Note: the PDK is modified. The flow below ran on IHP SG13G2 with a modified .lib file, in which the cells' delays, pin capacitances and power were randomly rescaled. The results are therefore not those of the original IHP SG13G2. The other PDK files (.lef, .gds, wire RC) are unchanged.

File: src/rtl/serial_paralelo_align.sv
// Serial-to-parallel byte aligner: hunts for four consecutive 0xBC (COM) bytes, then emits non-COM bytes.
// Optional macro SYNC_LOSS_EN: drop lock after 16 consecutive non-COM bytes.
module serial_paralelo_align (
    input  logic       clk_32f,
    input  logic       reset,
    input  logic       data_in,
    output logic [7:0] data_out,
    output logic       valid_out,
    output logic       active
);
    localparam int unsigned BYTE_W = 8;
    localparam int unsigned BIT_W  = 3;
    localparam int unsigned COM_W  = 3;
    localparam logic [BYTE_W-1:0] COM_CHAR = 8'hBC;
    localparam logic [BIT_W-1:0]  LAST_BIT = 3'd7;
    // com_cnt value seen on the edge that counts the 4th COM
    localparam logic [COM_W-1:0]  COM_LOCK = 3'd3;
`ifdef SYNC_LOSS_EN
    localparam int unsigned LOSS_W = 5;
    localparam logic [LOSS_W-1:0] LOSS_LIMIT = 5'd16;
`endif

    typedef enum logic [1:0] {
        HUNT    = 2'b00,
        LOCKING = 2'b01,
        ACTIVE  = 2'b10
    } state_e;

    state_e              state_q;
    logic [BYTE_W-1:0]   shreg_q;
    logic [BIT_W-1:0]    bit_cnt_q;
    logic [COM_W-1:0]    com_cnt_q;
    logic [BYTE_W-1:0]   data_q;
    logic                valid_q;
    logic                active_q;
`ifdef SYNC_LOSS_EN
    logic [LOSS_W-1:0]   loss_cnt_q;
`endif

    logic [BYTE_W-1:0]   cand_c;
    logic                boundary_c;
    logic                is_com_c;

    assign cand_c     = {shreg_q[BYTE_W-2:0], data_in};
    assign boundary_c = (bit_cnt_q == LAST_BIT);
    assign is_com_c   = (cand_c == COM_CHAR);

    assign data_out  = data_q;
    assign valid_out = valid_q;
    assign active    = active_q;

    // Alignment FSM with registered outputs
    always_ff @(posedge clk_32f or posedge reset) begin
        if (reset) begin
            state_q    <= HUNT;
            shreg_q    <= '0;
            bit_cnt_q  <= '0;
            com_cnt_q  <= '0;
            data_q     <= '0;
            valid_q    <= 1'b0;
            active_q   <= 1'b0;
`ifdef SYNC_LOSS_EN
            loss_cnt_q <= '0;
`endif
        end else begin
            shreg_q <= cand_c;
            if (state_q != HUNT) begin
                bit_cnt_q <= bit_cnt_q + 3'd1;
            end
            case (state_q)
                HUNT: begin
                    valid_q  <= 1'b0;
                    active_q <= 1'b0;
                    if (is_com_c) begin
                        state_q   <= LOCKING;
                        com_cnt_q <= 3'd1;
                        bit_cnt_q <= '0;
                    end
                end
                LOCKING: begin
                    valid_q <= 1'b0;
                    if (boundary_c) begin
                        if (is_com_c) begin
                            com_cnt_q <= com_cnt_q + 3'd1;
                            if (com_cnt_q == COM_LOCK) begin
                                state_q  <= ACTIVE;
                                active_q <= 1'b1;
                            end
                        end else begin
                            state_q   <= HUNT;
                            com_cnt_q <= '0;
                        end
                    end
                end
                ACTIVE: begin
                    if (boundary_c) begin
`ifdef SYNC_LOSS_EN
                        if (loss_cnt_q == LOSS_LIMIT) begin
                            state_q    <= HUNT;
                            active_q   <= 1'b0;
                            valid_q    <= 1'b0;
                            com_cnt_q  <= '0;
                            bit_cnt_q  <= '0;
                            loss_cnt_q <= '0;
                        end else if (is_com_c) begin
                            valid_q    <= 1'b0;
                            loss_cnt_q <= '0;
                        end else begin
                            data_q     <= cand_c;
                            valid_q    <= 1'b1;
                            loss_cnt_q <= loss_cnt_q + 5'd1;
                        end
`else
                        if (is_com_c) begin
                            valid_q <= 1'b0;
                        end else begin
                            data_q  <= cand_c;
                            valid_q <= 1'b1;
                        end
`endif
                    end
                end
                default: begin
                    state_q   <= HUNT;
                    bit_cnt_q <= '0;
                    com_cnt_q <= '0;
                    valid_q   <= 1'b0;
                    active_q  <= 1'b0;
                end
            endcase
        end
    end

endmodule

File: config.mk
export PLATFORM = ihp-sg13g2
export DESIGN_NAME = serial_paralelo_align
export DESIGN_NICKNAME = d
export VERILOG_FILES = /design/src/rtl/serial_paralelo_align.sv
export SDC_FILE = /design/constraint.sdc
export NUM_CORES = 1
export LEC_CHECK = 0
export BUFFER_PORTS_ARGS = -buffer_cell sg13g2_buf_2
export CAP_MARGIN = 20
export CELL_PAD_IN_SITES_DETAIL_PLACEMENT = 1
export CELL_PAD_IN_SITES_GLOBAL_PLACEMENT = 2
export CORE_MARGIN = 20
export CORE_UTILIZATION = 44
export CTS_BUF_LIST = sg13g2_buf_8
export CTS_CLUSTER_DIAMETER = 100
export CTS_CLUSTER_SIZE = 4
export DETAILED_ROUTE_END_ITERATION = 8
export LIB_FILES = /design/modified/sg13g2_stdcell_typ_1p20V_25C.lib
export PLACE_DENSITY = 0.93
export SLEW_MARGIN = 20
export SYNTH_ARGS = -nofsm -noshare
export SYNTH_HDL_FRONTEND = slang
export SYNTH_SLANG_ARGS = --single-unit
File: constraint.sdc
create_clock -name clk_32f -period 3.9 [get_ports clk_32f]
set_input_delay 0.78 -clock clk_32f [delete_from_list [all_inputs] [get_ports clk_32f]]
set_output_delay 0.78 -clock clk_32f [all_outputs]
set_load 0.1 [all_outputs]
File: ihp-sg13g2_excerpts/config.mk
# Excerpt of ihp-sg13g2/config.mk
# The design's config.mk overrides what is set with ?=.
export DONT_USE_CELLS += \
sg13g2_lgcp_1 \
sg13g2_sighold \
sg13g2_slgcp_1 \
sg13g2_dfrbp_2
export CORE_MARGIN ?= 17.5
export PLACE_DENSITY ?= 0.65
export MIN_ROUTING_LAYER    ?= Metal2
export MAX_ROUTING_LAYER    ?= Metal5
File: ihp-sg13g2_excerpts/tech.lef
# Excerpt of ihp-sg13g2/lef/sg13g2_tech.lef
LAYER Metal1
  TYPE ROUTING ;
  DIRECTION HORIZONTAL ;
  PITCH 0.42 ;
  WIDTH 0.16 ;
END Metal1
LAYER Metal2
  TYPE ROUTING ;
  DIRECTION VERTICAL ;
  PITCH 0.48 ;
  WIDTH 0.20 ;
END Metal2
LAYER Metal3
  TYPE ROUTING ;
  DIRECTION HORIZONTAL ;
  PITCH 0.42 ;
  WIDTH 0.20 ;
END Metal3
LAYER Metal4
  TYPE ROUTING ;
  DIRECTION VERTICAL ;
  PITCH 0.48 ;
  WIDTH 0.20 ;
END Metal4
LAYER Metal5
  TYPE ROUTING ;
  DIRECTION HORIZONTAL ;
  PITCH 0.42 ;
  WIDTH 0.20 ;
END Metal5
# Excerpt of ihp-sg13g2/lef/sg13g2_stdcell.lef
SITE CoreSite
  CLASS CORE ;
  SIZE 0.48 BY 3.78 ;
END CoreSite
File: ihp-sg13g2_excerpts/setRC.tcl
# Excerpt of ihp-sg13g2/setRC.tcl
# kohm/um and pF/um, for estimates until the routed wires are extracted.
set_layer_rc -layer Metal2 -resistance 2.53519E-03 -capacitance 1.69121E-04
set_layer_rc -layer Metal3 -resistance 1.54329E-03 -capacitance 1.82832E-04
set_layer_rc -layer Metal4 -resistance 6.31424E-04 -capacitance 1.66454E-04
set_layer_rc -layer Metal5 -resistance 6.84051E-04 -capacitance 8.57431E-05
set_wire_rc -signal -resistance 2.07259E-03 -capacitance 1.73072E-04
set_wire_rc -clock -resistance 2.48603E-03 -capacitance 1.44812E-04
File: ihp-sg13g2_excerpts/modified/cells.lib
/* modified .lib (not the original values) */
/* An excerpt, not the whole library; the values are the modified ones that the flow read. It holds,
   for a selection of cell families, the type with the most total area after synthesis of run 1.
   Some cells of the worst setup path after synthesis of run 1 are included. Delay tables are given
   for some arcs of that path, cut to the rows and columns near its slews and loads. Where several
   tables fit an arc's edges, the slowest sets its delay; tables that set no delay on this path are
   left out. The other tables are samples, cut to their first index points. Everything else is left
   out. */
/* /design/modified/sg13g2_stdcell_typ_1p20V_25C.lib (modified) */
library (sg13g2_stdcell_typ_1p20V_25C) {
  delay_model : table_lookup;
  capacitive_load_unit (1,pf);
  leakage_power_unit : "1pW";
  time_unit : "1ns";
  voltage_unit : "1V";
  input_threshold_pct_fall : 50;
  input_threshold_pct_rise : 50;
  nom_voltage : 1.2;
  output_threshold_pct_fall : 50;
  output_threshold_pct_rise : 50;
  slew_lower_threshold_pct_fall : 20;
  slew_lower_threshold_pct_rise : 20;
  slew_upper_threshold_pct_fall : 80;
  slew_upper_threshold_pct_rise : 80;
  power_lut_template (POWER_7x7ds1) {
    variable_1 : input_transition_time;
    variable_2 : total_output_net_capacitance;
  }
  lu_table_template (TIMING_DELAY_7x7ds1) {
    variable_1 : input_net_transition;
    variable_2 : total_output_net_capacitance;
  }
  power_lut_template (passive_POWER_7x1ds1) {
    variable_1 : input_transition_time;
  }
  cell (sg13g2_a21oi_1) {
    area : 9.072;
    cell_leakage_power : 109.898;
    pin (Y) {
      direction : "output";
      function : "!((A1*A2)+B1)";
      timing () {
        related_pin : "A1";
        timing_sense : negative_unate;
        timing_type : combinational;
        cell_rise (TIMING_DELAY_7x7ds1) {
          index_1 ("0.0186, 0.0966");
          index_2 ("0.001, 0.0234");
          values ( \
            "0.0473793, 0.18049", \
            "0.0733743, 0.213274" \
          );
        }
      }
    }
    pin (A1) {
      direction : "input";
      capacitance : 0.00355643;
    }
    pin (A2) {
      direction : "input";
      capacitance : 0.0035984;
    }
    pin (B1) {
      direction : "input";
      capacitance : 0.00339638;
    }
  }
  cell (sg13g2_and2_1) {
    area : 9.072;
    cell_leakage_power : 213.296;
    pin (X) {
      direction : "output";
      function : "(A*B)";
      timing () {
        related_pin : "A";
        timing_sense : positive_unate;
        timing_type : combinational;
        cell_rise (TIMING_DELAY_7x7ds1) {
          index_1 ("0.0186, 0.0966, 0.174");
          index_2 ("0.001, 0.0234");
          values ( \
            "0.0815459, 0.166151", \
            "0.121139, 0.206941", \
            "0.147122, 0.23394" \
          );
        }
      }
    }
    pin (A) {
      direction : "input";
      capacitance : 0.00292394;
    }
    pin (B) {
      direction : "input";
      capacitance : 0.00291654;
    }
  }
  cell (sg13g2_buf_8) {
    area : 23.5872;
    cell_leakage_power : 706.544;
    pin (X) {
      direction : "output";
      function : "A";
      timing () {
        related_pin : "A";
        timing_sense : positive_unate;
        timing_type : combinational;
        cell_rise (TIMING_DELAY_7x7ds1) {
          index_1 ("0.0186, 0.0966, 0.174, 0.3294");
          index_2 ("0.001, 0.1872");
          values ( \
            "0.0620161, 0.142869", \
            "0.103983, 0.186141", \
            "0.131286, 0.215624", \
            "0.170767, 0.260059" \
          );
        }
      }
    }
    pin (A) {
      direction : "input";
      capacitance : 0.012763;
    }
  }
  cell (sg13g2_dfrbpq_1) {
    area : 48.9888;
    cell_leakage_power : 760.669;
    pin (Q) {
      direction : "output";
      function : "IQ";
      timing () {
        related_pin : "CLK";
        timing_sense : non_unate;
        timing_type : rising_edge;
        cell_rise (TIMING_DELAY_7x7ds1) {
          index_1 ("0.0186, 0.0966, 0.174");
          index_2 ("0.001, 0.0234, 0.039");
          values ( \
            "0.237594, 0.336765, 0.402605", \
            "0.294702, 0.394747, 0.460764", \
            "0.333719, 0.43358, 0.49958" \
          );
        }
      }
    }
    pin (CLK) {
      direction : "input";
      capacitance : 0.00415452;
      internal_power () {
        rise_power (passive_POWER_7x1ds1) {
          index_1 ("0.0186, 0.0966, 0.174");
          values ( \
            "0.0145818, 0.0140719, 0.0141067" \
          );
        }
      }
    }
    pin (D) {
      direction : "input";
      capacitance : 0.00212943;
    }
    pin (RESET_B) {
      direction : "input";
      capacitance : 0.00762999;
    }
    ff (IQ,IQN) {
      clear : "RESET_B'";
      clocked_on : "CLK";
      next_state : "D";
    }
  }
  cell (sg13g2_inv_1) {
    area : 5.4432;
    cell_leakage_power : 45.9923;
    pin (Y) {
      direction : "output";
      function : "!(A)";
      timing () {
        related_pin : "A";
        timing_sense : negative_unate;
        timing_type : combinational;
        cell_rise (TIMING_DELAY_7x7ds1) {
          index_1 ("0.0186, 0.0966");
          index_2 ("0.001, 0.0234");
          values ( \
            "0.0296132, 0.122252", \
            "0.0573601, 0.183426" \
          );
        }
      }
    }
    pin (A) {
      direction : "input";
      capacitance : 0.00395708;
    }
  }
  cell (sg13g2_mux2_1) {
    area : 18.144;
    cell_leakage_power : 174.901;
    pin (X) {
      direction : "output";
      function : "(!S*A0)+(S*A1)";
      timing () {
        related_pin : "S";
        timing_sense : negative_unate;
        timing_type : combinational;
        when : "(A0 * !A1)";
        cell_fall (TIMING_DELAY_7x7ds1) {
          index_1 ("0.0186, 0.0966, 0.174");
          index_2 ("0.001, 0.0234, 0.039");
          values ( \
            "0.252265, 0.372525, 0.438276", \
            "0.313025, 0.433155, 0.499128", \
            "0.351744, 0.471658, 0.537903" \
          );
        }
      }
      internal_power () {
        related_pin : "S";
        rise_power (POWER_7x7ds1) {
          index_1 ("0.0186, 0.0966, 0.174");
          index_2 ("0.001, 0.0234, 0.039");
          values ( \
            "0.00853216, 0.00888993, 0.00891578", \
            "0.0084463, 0.00878593, 0.00884082", \
            "0.00841698, 0.00869005, 0.00874795" \
          );
        }
      }
    }
    pin (A0) {
      direction : "input";
      capacitance : 0.00311422;
    }
    pin (A1) {
      direction : "input";
      capacitance : 0.00323076;
    }
    pin (S) {
      direction : "input";
      capacitance : 0.00565635;
    }
  }
  cell (sg13g2_nand2_1) {
    area : 7.2576;
    cell_leakage_power : 117.806;
    pin (Y) {
      direction : "output";
      function : "!(A*B)";
    }
    pin (A) {
      direction : "input";
      capacitance : 0.0040403;
    }
    pin (B) {
      direction : "input";
      capacitance : 0.00416937;
    }
  }
  cell (sg13g2_nand3_1) {
    area : 9.072;
    pin (Y) {
      direction : "output";
      function : "!(A*B*C)";
      timing () {
        related_pin : "B";
        timing_sense : negative_unate;
        timing_type : combinational;
        cell_rise (TIMING_DELAY_7x7ds1) {
          index_1 ("0.0966, 0.174, 0.3294");
          index_2 ("0.001, 0.0234, 0.039");
          values ( \
            "0.0661745, 0.158251, 0.209867", \
            "0.0836711, 0.19883, 0.255855", \
            "0.106608, 0.262538, 0.333447" \
          );
        }
      }
    }
    pin (A) {
      direction : "input";
      capacitance : 0.00403168;
    }
    pin (B) {
      direction : "input";
      capacitance : 0.00421329;
    }
    pin (C) {
      direction : "input";
      capacitance : 0.00417084;
    }
  }
  cell (sg13g2_nand4_1) {
    area : 10.8864;
    pin (Y) {
      direction : "output";
      function : "!(A*B*C*D)";
      timing () {
        related_pin : "A";
        timing_sense : negative_unate;
        timing_type : combinational;
        cell_fall (TIMING_DELAY_7x7ds1) {
          index_1 ("0.0186, 0.0966");
          index_2 ("0.001, 0.0234");
          values ( \
            "0.066285, 0.274004", \
            "0.0966092, 0.312621" \
          );
        }
      }
    }
    pin (A) {
      direction : "input";
      capacitance : 0.00401944;
    }
    pin (B) {
      direction : "input";
      capacitance : 0.00421448;
    }
    pin (C) {
      direction : "input";
      capacitance : 0.0042407;
    }
    pin (D) {
      direction : "input";
      capacitance : 0.00419908;
    }
  }
  cell (sg13g2_nor2_1) {
    area : 7.2576;
    cell_leakage_power : 71.3142;
    pin (Y) {
      direction : "output";
      function : "!(A+B)";
      timing () {
        related_pin : "A";
        timing_sense : negative_unate;
        timing_type : combinational;
        cell_rise (TIMING_DELAY_7x7ds1) {
          index_1 ("0.0186, 0.0966");
          index_2 ("0.001, 0.0234");
          values ( \
            "0.0465622, 0.191938", \
            "0.0728278, 0.226484" \
          );
        }
      }
    }
    pin (A) {
      direction : "input";
      capacitance : 0.00437858;
    }
    pin (B) {
      direction : "input";
      capacitance : 0.00420345;
    }
  }
  cell (sg13g2_o21ai_1) {
    area : 9.072;
    cell_leakage_power : 162.099;
    pin (Y) {
      direction : "output";
      function : "!((A1+A2)*B1)";
      timing () {
        related_pin : "A1";
        timing_sense : negative_unate;
        timing_type : combinational;
        cell_rise (TIMING_DELAY_7x7ds1) {
          index_1 ("0.0186, 0.0966, 0.174");
          index_2 ("0.001, 0.0234, 0.039");
          values ( \
            "0.0782046, 0.261644, 0.387251", \
            "0.111558, 0.299557, 0.425496", \
            "0.133244, 0.332005, 0.458405" \
          );
        }
      }
      internal_power () {
        related_pin : "B1";
        rise_power (POWER_7x7ds1) {
          index_1 ("0.0186, 0.0966");
          index_2 ("0.001, 0.0234");
          values ( \
            "0.00144996, 0.00188966", \
            "0.00131865, 0.00168758" \
          );
        }
      }
    }
    pin (A1) {
      direction : "input";
      capacitance : 0.00380985;
    }
    pin (A2) {
      direction : "input";
      capacitance : 0.00377488;
    }
    pin (B1) {
      direction : "input";
      capacitance : 0.00362688;
    }
  }
  cell (sg13g2_xnor2_1) {
    area : 14.5152;
    cell_leakage_power : 183.081;
    pin (Y) {
      direction : "output";
      function : "!(A^B)";
      timing () {
        related_pin : "A";
        timing_sense : non_unate;
        timing_type : combinational;
        cell_rise (TIMING_DELAY_7x7ds1) {
          index_1 ("0.0186, 0.0966, 0.174");
          index_2 ("0.001, 0.0234, 0.039");
          values ( \
            "0.0630995, 0.216241, 0.320563", \
            "0.0950478, 0.253556, 0.3583", \
            "0.114895, 0.285786, 0.391434" \
          );
        }
      }
    }
    pin (A) {
      direction : "input";
      capacitance : 0.00758942;
    }
    pin (B) {
      direction : "input";
      capacitance : 0.00686922;
    }
  }
}
The following results are with the modified .lib, not the original.
* After elaboration in Yosys (flattened, before gate mapping)
Index checks and enable logic that the tools add are counted.
Operators by class: $add $sub $neg 2, equal/unequal tests 11, mux-type cells 19, bitwise logic cells 2, reductions and logical operators 7
Operators by type and width (number):
- 3-bit 2-to-1 mux | 5
- 2-bit != test (second input constant) | 5
- 3-bit one-hot mux with 3 select lines | 1
- 8-bit equality test (second input constant) | 1
- 2-bit 2-to-1 mux | 4
- 4-bit AND reduction | 2
- 3-bit by 1-bit adder with 3-bit output (second input constant) | 2
- 1-bit 2-to-1 mux | 6
- 2-bit one-hot mux with 3 select lines | 1
- 3-bit one-hot mux with 2 select lines | 1
- 3-bit AND reduction | 2
- 3-bit by 2-bit equality test with 1-bit output (second input constant) | 1
- 3-bit equality test (second input constant) | 1
- 3-bit != test (second input constant) | 1
- 2-bit by 1-bit equality test with 1-bit output (second input constant) | 1
- 2-bit equality test (second input constant) | 1
- 2-bit logical NOT | 1
- 1-bit inverter | 2
- 1-bit one-hot mux with 2 select lines | 1
- 2-bit nonzero test | 1
- 2-bit OR reduction | 1
Storage, ports and cells: register bits 25, logic and storage cells 48

* Logic depth before layout (Yosys ltp)
Gate-level depths: netlist of run 1.
depth after elaboration 5, depth in mapped cells 5, mapped depth without buffers 5

* Worst setup path after synthesis of run 1
Ideal clock, no wire load.
path type input-to-reg, start point input data_in, end point register data_q[0] (netlist: data_out[0]), arrival time 1676 ps, required time 3680 ps, path slack 2005 ps, stages 5, buffers on the path 1, cells stage by stage nor2_1 > nand4_1 > nand3_1 > buf_8 > mux2_1
On the way: word-level cells in the longest chain between the ends 3
RTL lines:
- from (decl) | line 6 | input logic data_in,
- 8-bit equality test | line 46 | assign is_com_c = (cand_c == COM_CHAR);
- 1-bit inverter (no line)
- 3-bit AND reduction (no line)
- to (signal assigned) | line 117 | data_q <= cand_c;
- to (decl) | line 33 | logic [BYTE_W-1:0] data_q;
Parallel ways exist; a longest one is shown, timed or not. A chain may end at the register's enable or synchronous reset.

* Worst setup path in the final report of run 1
start point input data_in, end point register data_q[2] (netlist: data_out[2])
On the way: word-level cells in the longest chain between the ends 3
RTL lines (line):
- 8-bit equality test | 46
- 1-bit inverter (no line)
- 3-bit AND reduction (no line)
No other way between the ends.

* Cells and area after synthesis of run 1, for the excerpt's cell types
Cells by type:
- dfrbpq_1 | number 25, area of all instances 1224.7 µm²
- mux2_1 | number 9, area of all instances 163.3 µm²
- o21ai_1 | number 9, area of all instances 81.6 µm²
- nor2_1 | number 7, area of all instances 50.8 µm²
- nand2_1 | number 6, area of all instances 43.5 µm²
- a21oi_1 | number 4, area of all instances 36.3 µm²
- inv_1 | number 5, area of all instances 27.2 µm²
- nand3_1 | number 3, area of all instances 27.2 µm²
- buf_8 | number 1, area of all instances 23.6 µm²
- nand4_1 | number 2, area of all instances 21.8 µm²
- and2_1 | number 2, area of all instances 18.1 µm²
- xnor2_1 | number 1, area of all instances 14.5 µm²
- types not in the excerpt (9) | number 13, area of all instances 141.4 µm²
- total | number 87, area of all instances 1874.2 µm²

* Slew, load and delay along the worst setup path after synthesis of run 1
Ideal clock, no wire load.
Launch: path type input-to-reg, input arrival 0.7800 ns
Arc by arc:
- nor2_1 | arc A -> Y, edges fall -> rise, input transition 0.0000 ns, load capacitance 0.0068 pF, cell delay 0.0773 ns, arrival at the output 0.8573 ns
- nand4_1 | arc A -> Y, edges rise -> fall, input transition 0.0891 ns, load capacitance 0.0160 pF, cell delay 0.2383 ns, arrival at the output 1.0956 ns
- nand3_1 | arc B -> Y, edges fall -> rise, input transition 0.2452 ns, load capacitance 0.0130 pF, cell delay 0.1657 ns, arrival at the output 1.2613 ns
- buf_8 | arc A -> X, edges rise -> rise, input transition 0.1288 ns, load capacitance 0.0457 pF, cell delay 0.1353 ns, arrival at the output 1.3966 ns
- mux2_1 | arc S -> X, edges rise -> fall, input transition 0.0450 ns, load capacitance 0.0021 pF, cell delay 0.2789 ns, arrival at the output 1.6755 ns
End of the path: arrival time 1.6755 ns, required time 3.6804 ns, path slack 2.0048 ns

The following results are with the modified .lib, not the original.
==> results.py, run 1 <==
metrics = {
    "grt": {
        "grt_overflow_total": 0,
        "use_metal3": 0.06873,
        "grt_util_all_layers": 0.04106,
        "grt_pass1_wl_mm": 4.680,
        "globalRoutemetal4Util": 0,
        "grt_max_degree": 9,
        "grt.metal2_usage": 0.09937,
        "grt_busiest_layer": "Metal2",
        "grt_pass1_vias": 735,
        "antenna_found_initial": 0,
    },
    "synth": {
        "syn_avg_cell_area_um2": 21.54,
        "yosysTopAreaCell": "dfrbpq_1",
        "ys_warn_count": 1,
        "synth_cell_types": 21,
        "yosys.area_share.simple": 0.1355,
        "synth-xor-area-share": 0.01549,
        "muxShareOfSynthArea": 0.08713,
        "ys.flop_type": "dfrbpq_1",
        "synth-compound-area-share": 0.08128,
        "ys_ff_latch": 25,
        "synth_comb_area_leader": "simple AND/OR/NAND/NOR gates",
        "syn_nets": 90,
        "synth.area.top_cells": "dfrbpq_1 65%, mux2_1 8.7%, o21ai_1 4.4%",
        "synth.top_cell.area_share": 0.6535,
        "yosysSeqAreaShare": 0.6535,
        "synth_area_um2": 1874,
        "syn_inst": 87,
    },
    "timing": {
        "maxSlewViolCount": 0,
        "clock_skew_ns": 0.002628,
        "setup_viol": 0,
        "fmax_ghz": 0.4705,
        "rsz0062_at_grt": "false",
        "worst_slew_pin_slew_ns": 0.5972,
        "drv_fanout": 0,
        "setup-tns-final_ns": 0,
        "fin_crit_sh": 0.5450,
        "relSlewSlack": 0.7618,
        "hold_viol_final": 0,
        "finalCriticalPeriod_ns": 2.125,
    },
    "critical_path": {
        "crit_path_start_kind": "primary input",
        "worstRegToRegCells": 4,
        "cp-endpoint": "data_out[2]$_DFFE_PP0P_",
        "ff2ff_setup_slack_ns": 1.85,
        "crit_type": "in2reg",
        "crit_arrival_ns": 2.10,
        "startpoint": "data_in",
        "end_kind": "register",
        "critPathMaxFanout": 8,
        "r2r-end": "data_out[2]$_DFFE_PP0P_",
        "rr_startpoint": "state_q[1]$_DFFE_PP0P_",
        "cp.required_ns": 3.87,
    },
    "pwr": {
        "p_per_area_nw_per_um2": 367.5,
        "power_leakage_nw": 134.1,
        "totalPowerFinal_mw": 0.7774,
        "ir_worst_vdd_uv": 1482,
    },
    "job": {
        "maxCapViolations": 0,
    },
    "clock_tree": {
        "post-cts-setup-buffer-count": 0,
        "clk_root_buffer_cell": "buf_8",
        "postCtsHoldBufs": 0,
        "cts_resized": 0,
        "clk_latency_ns": 0.18,
        "cts_made_buffers": 5,
        "cts_buffer_depth": 2,
        "clock_sinks": 25,
        "cts_tree": "done",
        "cts-htree-levels": 2,
        "clk_pin_slew_ns": 0.04,
    },
    "worst_hold_path": {
        "hold_class": "reg2reg",
    },
    "floorplanning": {
        "chipHeight_um": 105.3,
        "well_tap_count": 0,
        "die_area_um2": 11080,
        "io_pins": 13,
        "rows": 16,
        "die_w_um": 105.3,
        "start_util": 0.4782,
        "core_area_um2": 3919,
    },
    "place": {
        "place_hpwl_mm": 2.168,
        "finalWeightedCongestion": 0.4999,
        "port_buffers": 12,
    },
    "routing": {
        "drt_first_pass_iters": 2,
        "initialDrtViolationCount": 16,
        "wl_metal4_um": 60,
        "wire_per_inst_um": 26.65,
        "drc": 0,
        "wl_metal3_mm": 1.358,
        "wirelength_mm": 2.905,
        "metal2_length_mm": 1.486,
        "drtAntennaViolNets": 0,
        "vias": 682,
        "vias_per_cell": 6.257,
    },
    "finish": {
        "final_common_cell": "dfrbpq_1",
        "area_growth_syn_to_layout_pct": 12.88,
        "final_util": 0.5398,
        "drive_gt1_frac": 0.1651,
        "fin_nets": 111,
        "layout_common_cells": "25 x dfrbpq_1, 12 x buf_2, 9 x mux2_1, 9 x o21ai_1, 8 x inv_1",
        "diodes": 0,
        "multi_input_area_um2": 598.8,
        "final.fill_count": 252,
        "ff_latch_area_um2": 1225,
    },
    "status": {
        "status": "complete, no violations",
    },
}
==> layer usage <==
layer,share of wire,up-vias
Metal1,-,363
Metal2,0.51,308
Metal3,0.47,11
Metal4,0.021,0
Metal5,0,-
==> metrics by stage <==
step                instance area (um^2)  hold WS (ns)  std cells  setup slack (ns)
floorplan                           1874        0.3216         87             1.762
global placement                    1981        0.3294        101             1.682
detailed placement                  1981        0.3448        101             1.581
CTS                                 2116        0.3596        109             1.776
global route                        2116        0.3768        109             1.668
finish                              2116        0.3551        109             1.775
==> sequential cells by signal (all words and copies together) (netlist names) <==
signal	flops
com_cnt_q	3
bit_cnt_q	3
active	1
data_out	8
valid_out	1
shreg_q	7
state_q	2
==> worst min-delay path by stage <==
stage	start	end	slack (ns)	depth (start not counted)
2_1_floorplan	shreg_q[2]$_DFF_PP0_	shreg_q[3]$_DFF_PP0_	0.32	0
3_3_place_gp	shreg_q[2]$_DFF_PP0_	shreg_q[3]$_DFF_PP0_	0.33	0
3_5_place_dp	shreg_q[2]$_DFF_PP0_	shreg_q[3]$_DFF_PP0_	0.34	0
4_1_cts	shreg_q[2]$_DFF_PP0_	shreg_q[3]$_DFF_PP0_	0.36	0
5_1_grt	shreg_q[2]$_DFF_PP0_	shreg_q[3]$_DFF_PP0_	0.38	0
6_report	shreg_q[2]$_DFF_PP0_	shreg_q[3]$_DFF_PP0_	0.36	0
==> layout make-up <==
| type | instances | share of cell area |
|---|---|---|
| multi-input cells | 56 | 0.2830 |
| inverters | 5 | 0.01286 |
| flip-flops and latches | 25 | 0.5789 |
| clock inverters | 3 | 0.007719 |
| clock buffers | 5 | 0.05575 |
| repair buffers | 15 | 0.06175 |
==> cell usage after synthesis (all sizes together), types with 2 or more instances <==
library cell and n:
o21ai 9, nor2 8, inv 5, nand4 2, mux2 9, nor2b 3, nand2b 2, and2 2
nand3 3, dfrbpq 25, nand2 6, a21oi 4, a22oi 2
==> cells by family after synthesis <==
group	Yosys count
AND/OR/NAND/NOR	29
AO/OA/AOI/OAI	16
multiplexers	9
XOR/XNOR	2
flip-flops	25
buffers and inverters	6
==> power by group <==
group          total (mW)  switching [mW]  internal (mW)
registers           0.507          0.0181          0.489
logic              0.0565          0.0325         0.0240
clock network       0.214          0.0836          0.130
total               0.777           0.134          0.643
==> critical path: stages <==
cell and delay (ns):
buf_2 0.08, nor2_1 0.11, nand4_1 0.29, nand3_1 0.40, mux2_1 0.44
Power figures use the tool's default switching activity.
==> inputs of run 2 (changes only) <==
--- a/config.mk
+++ b/config.mk
@@ -5,18 +5,19 @@
 export SDC_FILE = /design/constraint.sdc
 export NUM_CORES = 1
 export LEC_CHECK = 0
+export ABC_AREA = 1
 export BUFFER_PORTS_ARGS = -buffer_cell sg13g2_buf_2
 export CAP_MARGIN = 20
 export CELL_PAD_IN_SITES_DETAIL_PLACEMENT = 1
 export CELL_PAD_IN_SITES_GLOBAL_PLACEMENT = 2
 export CORE_MARGIN = 20
-export CORE_UTILIZATION = 44
+export CORE_UTILIZATION = 39
 export CTS_BUF_LIST = sg13g2_buf_8
 export CTS_CLUSTER_DIAMETER = 100
 export CTS_CLUSTER_SIZE = 4
 export DETAILED_ROUTE_END_ITERATION = 8
 export LIB_FILES = /design/modified/sg13g2_stdcell_typ_1p20V_25C.lib
-export PLACE_DENSITY = 0.93
+export PLACE_DENSITY = 0.88
 export SLEW_MARGIN = 20
 export SYNTH_ARGS = -nofsm -noshare
 export SYNTH_HDL_FRONTEND = slang
==> constraint.sdc (replaced) <==
create_clock -name clk_32f -period 2.2 [get_ports clk_32f]
set_input_delay 0.44 -clock clk_32f [delete_from_list [all_inputs] [get_ports clk_32f]]
set_output_delay 0.44 -clock clk_32f [all_outputs]
set_load 0.1 [all_outputs]
The following results are with the modified .lib, not the original.
==> run 2 against run 1 <==
Compared with the run above: critical path type is now reg2reg; wire length is 9.1% higher; synthesized cell count is 32% higher; power is 61% higher; highest routed layer unchanged; combinational power is 6.9% lower; critical path depth is 1 higher; setup slack worse by 1.2 ns.
==> results.py, run 2 <==
metrics = {
    "grt": {
        "grt_util_all_layers": 0.03929,
        "grt_overflow_total": 0,
        "antenna_found_initial": 0,
        "grt_max_degree": 9,
        "grt_pass1_vias": 866,
        "grt_pass1_wl_mm": 5.349,
    },
    "clock_tree": {
        "clk_latency_ns": 0.18,
        "clk_pin_slew_ns": 0.04,
        "clock_sinks": 25,
        "post-cts-setup-buffer-count": 0,
        "clk_root_buffer_cell": "buf_8",
        "cts-htree-levels": 2,
        "cts_buffer_depth": 2,
        "cts_made_buffers": 5,
        "cts_resized": 0,
        "postCtsHoldBufs": 0,
        "cts_tree": "done",
    },
    "critical_path": {
        "crit_type": "reg2reg",
        "worstRegToRegCells": 6,
        "crit_path_start_kind": "register",
        "end_kind": "register",
        "worstPathCellList": "nand3_1 > nand2_1 > nand3_1 > buf_1 > nor2_1 > a21oi_1",
        "critical_path_depth": 6,
        "cp_common_cell": "nand3_1",
        "crit_slowest_cell": "dfrbpq_1",
        "cp_slowest_stage_delay_ns": 0.33,
        "crit_buf_inv": 1,
        "cp.required_ns": 2.18,
        "critPathMaxFanout": 8,
        "crit_arrival_ns": 1.63,
        "critPathTopFamily": "simple AND/OR/NAND/NOR gates",
    },
    "routing": {
        "vias_per_cell": 5.674,
        "wire_per_inst_um": 22.96,
        "drtAntennaViolNets": 0,
        "vias": 783,
        "drt_first_pass_iters": 4,
        "wirelength_mm": 3.168,
        "initialDrtViolationCount": 43,
        "drc": 0,
    },
    "floorplanning": {
        "rows": 18,
        "chipHeight_um": 111.1,
        "core_area_um2": 4801,
        "well_tap_count": 0,
        "io_pins": 13,
        "die_area_um2": 12340,
        "start_util": 0.4104,
        "die_w_um": 111.1,
    },
    "pwr": {
        "power_leakage_nw": 185.3,
        "ir_worst_vdd_uv": 2307,
        "p_per_area_nw_per_um2": 564.4,
    },
    "place": {
        "port_buffers": 12,
        "dp.cells": 130,
        "finalWeightedCongestion": 0.4688,
        "place_hpwl_mm": 2.494,
        "placed_cell_area_um2": 2077,
    },
    "timing": {
        "hold_viol_final": 0,
        "fin_crit_sh": 0.7499,
        "finalCriticalPeriod_ns": 1.650,
        "setup-tns-final_ns": 0,
        "drv_fanout": 0,
        "worst_slew_pin_slew_ns": 0.3454,
        "rsz0062_at_grt": "false",
        "setup_viol": 0,
        "fmax_ghz": 0.6061,
        "relSlewSlack": 0.8622,
        "maxSlewViolCount": 0,
        "clock_skew_ns": 0.003291,
    },
    "job": {
        "maxCapViolations": 0,
    },
    "synth": {
        "yosysSeqAreaShare": 0.6215,
        "ys_warn_count": 1,
        "yosysTopAreaCell": "dfrbpq_1",
        "syn_avg_cell_area_um2": 17.13,
        "syn_inst": 115,
        "synth_area_um2": 1970,
        "ys.flop_type": "dfrbpq_1",
        "yosysMostFrequentCell": "dfrbpq_1",
        "syn_nets": 118,
        "synth-compound-area-share": 0.1151,
        "muxShareOfSynthArea": 0,
        "synth.top_cell.area_share": 0.6215,
        "ys_ff_latch": 25,
        "synth-xor-area-share": 0.01473,
        "synth_comb_area_leader": "simple AND/OR/NAND/NOR gates",
        "synth_cell_types": 18,
        "synth.area.top_cells": "dfrbpq_1 62%, a21oi_1 9.2%, inv_1 5.5%",
        "yosys.area_share.simple": 0.1703,
        "netlist_top_cells_count": "25 x dfrbpq_1, 20 x a21oi_1, 20 x inv_1, 13 x nand2_1, 12 x nor2_1",
    },
    "status": {
        "status": "complete, no violations",
    },
    "finish": {
        "largest_reg_flops": 8,
        "fin_nets": 140,
        "diodes": 0,
        "postLayoutCellArea_um2": 2212,
        "final_common_cell": "dfrbpq_1",
        "instances_no_fill": 138,
        "layout_common_cells": "25 x dfrbpq_1, 23 x inv_1, 20 x a21oi_1",
        "drive_gt1_frac": 0.1667,
        "area_growth_syn_to_layout_pct": 12.25,
    },
    "worst_hold_path": {
        "hold_class": "reg2reg",
        "holdPathStages": 0,
    },
}
## run 2: changes by cell type in the layout (fill, tap and decap cells not counted), moves of 2 or more
| cell | before | now |
|---|---|---|
| a21oi_1 | 4 | 20 |
| a22oi_1 | 2 | 0 |
| and2_1 | 2 | 0 |
| buf_1 | 3 | 5 |
| inv_1 | 8 | 23 |
| mux2_1 | 9 | 0 |
| nand2_1 | 6 | 13 |
| nand3b_1 | 0 | 2 |
| nand4_1 | 2 | 0 |
| nor2_1 | 7 | 12 |
| nor2_2 | 1 | 3 |
| o21ai_1 | 9 | 5 |
| or2_1 | 0 | 2 |
## run 2: layer usage
| layer | GRT usage | routed length (um) | part of all wire | vias to the layer above |
|---|---|---|---|---|
| Metal1 | - | - | - | 429 |
| Metal5 | 0 | 0 | 0 | - |
| Metal3 | 0.05578 | 1292 | 0.41 | 8 |
| Metal4 | 0 | 26 | 0.0082 | 0 |
| Metal2 | 0.1085 | 1850 | 0.58 | 346 |
## run 2: kinds of logic (layout without fill, tap and decap cells)
family	after synthesis	count (layout)
AOI/OAI and AO/OA	25	25
xor gates and xnor gates	2	2
buffers and inverters	23	46
DFF	25	25
and+or+nand+nor	40	40
## run 2: path summary, 6_finish.rpt
kind,end,slack [ns],start
worst min-delay path,shreg_q[3]$_DFF_PP0_,0.36,shreg_q[2]$_DFF_PP0_
worst max register to register,data_out[0]$_DFFE_PP0P_,0.55,bit_cnt_q[1]$_DFF_PP0_
worst max-delay path,data_out[0]$_DFFE_PP0P_,0.55,bit_cnt_q[1]$_DFF_PP0_
min in group asynchronous,shreg_q[5]$_DFF_PP0_,0.84,reset
worst min register to register,shreg_q[3]$_DFF_PP0_,0.36,shreg_q[2]$_DFF_PP0_
max in group asynchronous,bit_cnt_q[0]$_DFF_PP0_,0.93,reset
## run 2: report_power, final
| part | switching, mW | internal [mW] |
|---|---|---|
| registers | 0.00652 | 0.802 |
| clock network | 0.156 | 0.231 |
| logic | 0.0417 | 0.0109 |
| total | 0.204 | 1.04 |
## run 2: layout make-up
class	instances	area, um^2
Clock buffer	5	117.9
Clock inverter	3	16.33
Fill cell	342	2589
Inverter	21	116.1
Multi-Input combinational cell	67	591.5
Sequential cell	25	1225
Timing Repair Buffer	17	145.2
## run 2: stage by stage
| stage | power [mW] | hold slack, ns | util | setup slack, ns |
|---|---|---|---|---|
| final | 1.248 | 0.3627 | 0.4607 | 0.5502 |
| after global routing | 1.269 | 0.3694 | 0.4607 | 0.3695 |
| after CTS | 1.251 | 0.3657 | 0.4607 | 0.5333 |
| after detailed placement | 0.8704 | 0.3506 | 0.4327 | 0.5002 |
| after global placement | 0.8689 | 0.3397 | 0.4327 | 0.5882 |
| after floorplan | 0.8558 | 0.3288 | - | 0.4018 |
==> inputs of run 3 (changes only) <==
--- a/config.mk
+++ b/config.mk
@@ -11,13 +11,13 @@
 export CELL_PAD_IN_SITES_DETAIL_PLACEMENT = 1
 export CELL_PAD_IN_SITES_GLOBAL_PLACEMENT = 2
 export CORE_MARGIN = 20
-export CORE_UTILIZATION = 39
+export CORE_UTILIZATION = 35
 export CTS_BUF_LIST = sg13g2_buf_8
 export CTS_CLUSTER_DIAMETER = 100
 export CTS_CLUSTER_SIZE = 4
 export DETAILED_ROUTE_END_ITERATION = 8
 export LIB_FILES = /design/modified/sg13g2_stdcell_typ_1p20V_25C.lib
-export PLACE_DENSITY = 0.88
+export PLACE_DENSITY = 0.84
 export SLEW_MARGIN = 20
 export SYNTH_ARGS = -nofsm -noshare
 export SYNTH_HDL_FRONTEND = slang
==> constraint.sdc (replaced) <==
create_clock -name clk_32f -period 1.35 [get_ports clk_32f]
set_input_delay 0.27 -clock clk_32f [delete_from_list [all_inputs] [get_ports clk_32f]]
set_output_delay 0.27 -clock clk_32f [all_outputs]
set_load 0.1 [all_outputs]
The following results are with the modified .lib, not the original.
==> run 3 against run 2 <==
Compared with the run above: worst hold slack got worse by 0.14 ns; power up 64%; setup slack lost 0.54 ns; count of clock-buffer cells in the layout is the same; non-clock buffer count increased by 20; largest cell class unchanged; largest power group unchanged.
==> results.py, run 3 (synthesized netlist as in run 2, its figures left out) <==
metrics = {
    "finish": {
        "diodes": 0,
        "postLayoutCellArea_um2": 2428,
        "layout_common_cells": "21 x buf_1, 20 x inv_1, 18 x a21oi_1",
        "final_util": 0.4543,
        "largest_reg_flops": 8,
        "final.fill_count": 384,
        "final_common_cell": "buf_1",
        "fin_nets": 160,
        "area_growth_syn_to_layout_pct": 23.20,
        "drive_gt1_frac": 0.3101,
    },
    "pwr": {
        "ir_worst_vdd_uv": 6194,
        "totalPowerFinal_mw": 2.042,
        "power_leakage_nw": 207.9,
        "p_per_area_nw_per_um2": 841.3,
    },
    "place": {
        "placed_cell_area_um2": 2165,
        "place_ws_ns": -0.05990,
        "place_hpwl_mm": 2.605,
        "port_buffers": 12,
        "finalWeightedCongestion": 0.4531,
    },
    "routing": {
        "drtAntennaViolNets": 0,
        "initialDrtViolationCount": 28,
        "drt_first_pass_iters": 3,
        "vias_per_cell": 5.532,
        "drc": 0,
        "wirelength_mm": 3.716,
        "wire_per_inst_um": 23.52,
        "vias": 874,
    },
    "clock_tree": {
        "cts-htree-levels": 2,
        "postCtsHoldBufs": 0,
        "cts_made_buffers": 5,
        "clk_root_buffer_cell": "buf_8",
        "clk_latency_ns": 0.18,
        "clock_sinks": 25,
        "cts_tree": "done",
        "clk_pin_slew_ns": 0.04,
        "cts_buffer_depth": 2,
    },
    "timing": {
        "finalCriticalPeriod_ns": 1.337,
        "hold_viol_final": 0,
        "clock_skew_ns": 0.002169,
        "rsz0062_at_grt": "true",
        "drv_fanout": 0,
        "fmax_ghz": 0.7478,
        "worst_slew_pin_slew_ns": 0.3459,
        "setup-tns-final_ns": 0,
        "maxSlewViolCount": 0,
        "fin_crit_sh": 0.9906,
        "setup_viol": 0,
        "fin_ws_ns": 0.01271,
        "relSlewSlack": 0.8620,
    },
    "critical_path": {
        "crit_arrival_ns": 1.30,
        "cp.required_ns": 1.32,
        "crit_type": "reg2reg",
        "crit_path_start_kind": "register",
        "critPathMaxFanout": 6,
        "end_kind": "register",
    },
    "floorplanning": {
        "die_w_um": 115.0,
        "io_pins": 13,
        "start_util": 0.3688,
        "core_area_um2": 5343,
        "chipHeight_um": 115.0,
        "rows": 19,
        "well_tap_count": 0,
        "die_area_um2": 13230,
    },
    "status": {
        "status": "complete, no violations",
    },
    "grt": {
        "antenna_found_initial": 0,
        "grt_max_degree": 9,
        "grt_pass1_wl_mm": 5.709,
        "grt_util_all_layers": 0.04038,
        "grt_pass1_vias": 917,
        "grt_overflow_total": 0,
    },
    "job": {
        "maxCapViolations": 0,
    },
    "worst_hold_path": {
        "hold_class": "in2reg",
    },
}
-- run 3: what timing repair did --
item / in CTS / in global routing
setup buffers: 5 / 5
pin swaps: 5 / 6
setup endpoints to repair: 16 / 15
resized for setup: 5 / 18
-- run 3: worst paths after layout --
path                                                end  depth (start not counted)  slack [ns]            startpoint
worst min register to register     shreg_q[1]$_DFF_PP0_                          0        0.36  shreg_q[0]$_DFF_PP0_
worst min-delay path               shreg_q[0]$_DFF_PP0_                          1        0.22               data_in
worst max register to register  data_out[1]$_DFFE_PP0P_                          8        0.01  shreg_q[0]$_DFF_PP0_
worst max-delay path            data_out[1]$_DFFE_PP0P_                          8        0.01  shreg_q[0]$_DFF_PP0_
min in group asynchronous          shreg_q[5]$_DFF_PP0_                          2        0.45                 reset
max in group asynchronous          shreg_q[2]$_DFF_PP0_                          3        0.43                 reset
-- run 3: area by class of cell --
| class | count | area (um^2) | share of cell area |
|---|---|---|---|
| clock buffer | 5 | 117.9 | 0.04858 |
| clock inverter | 3 | 16.33 | 0.006726 |
| inverter | 21 | 121.6 | 0.05007 |
| multi-input combinational | 67 | 624.2 | 0.2571 |
| sequential | 25 | 1245 | 0.5127 |
| timing repair buffer | 37 | 303.0 | 0.1248 |
-- run 3: routing by layer --
metal	vias up	wire length, um	global-route usage
Metal1	464	-	-
Metal4	0	42	0
Metal2	404	2253	0.1097
Metal5	-	0	0
Metal3	6	1420	0.05834
-- run 3: stage by stage --
stage	hold WS, ns	cells
after floorplan	0.3190	115
after global placement	0.3444	141
after detailed placement	0.3529	141
after CTS	0.2116	154
after global routing	0.2094	158
final	0.2207	158
-- run 3: worst max-delay path, cell delays in order, from the launching register on --
cell and delay [ns]:
dfrbpq_2 0.29, inv_2 0.06, nand2_2 0.06, nor2_2 0.13, nand2_2 0.12, nand3_1 0.13, buf_2 0.17, nand2_1 0.09
o21ai_1 0.07
-- run 3: where the power goes --
group	switching, mW	internal (mW)
logic	0.0729	0.0226
clock network	0.245	0.376
registers	0.0108	1.31
total	0.329	1.71
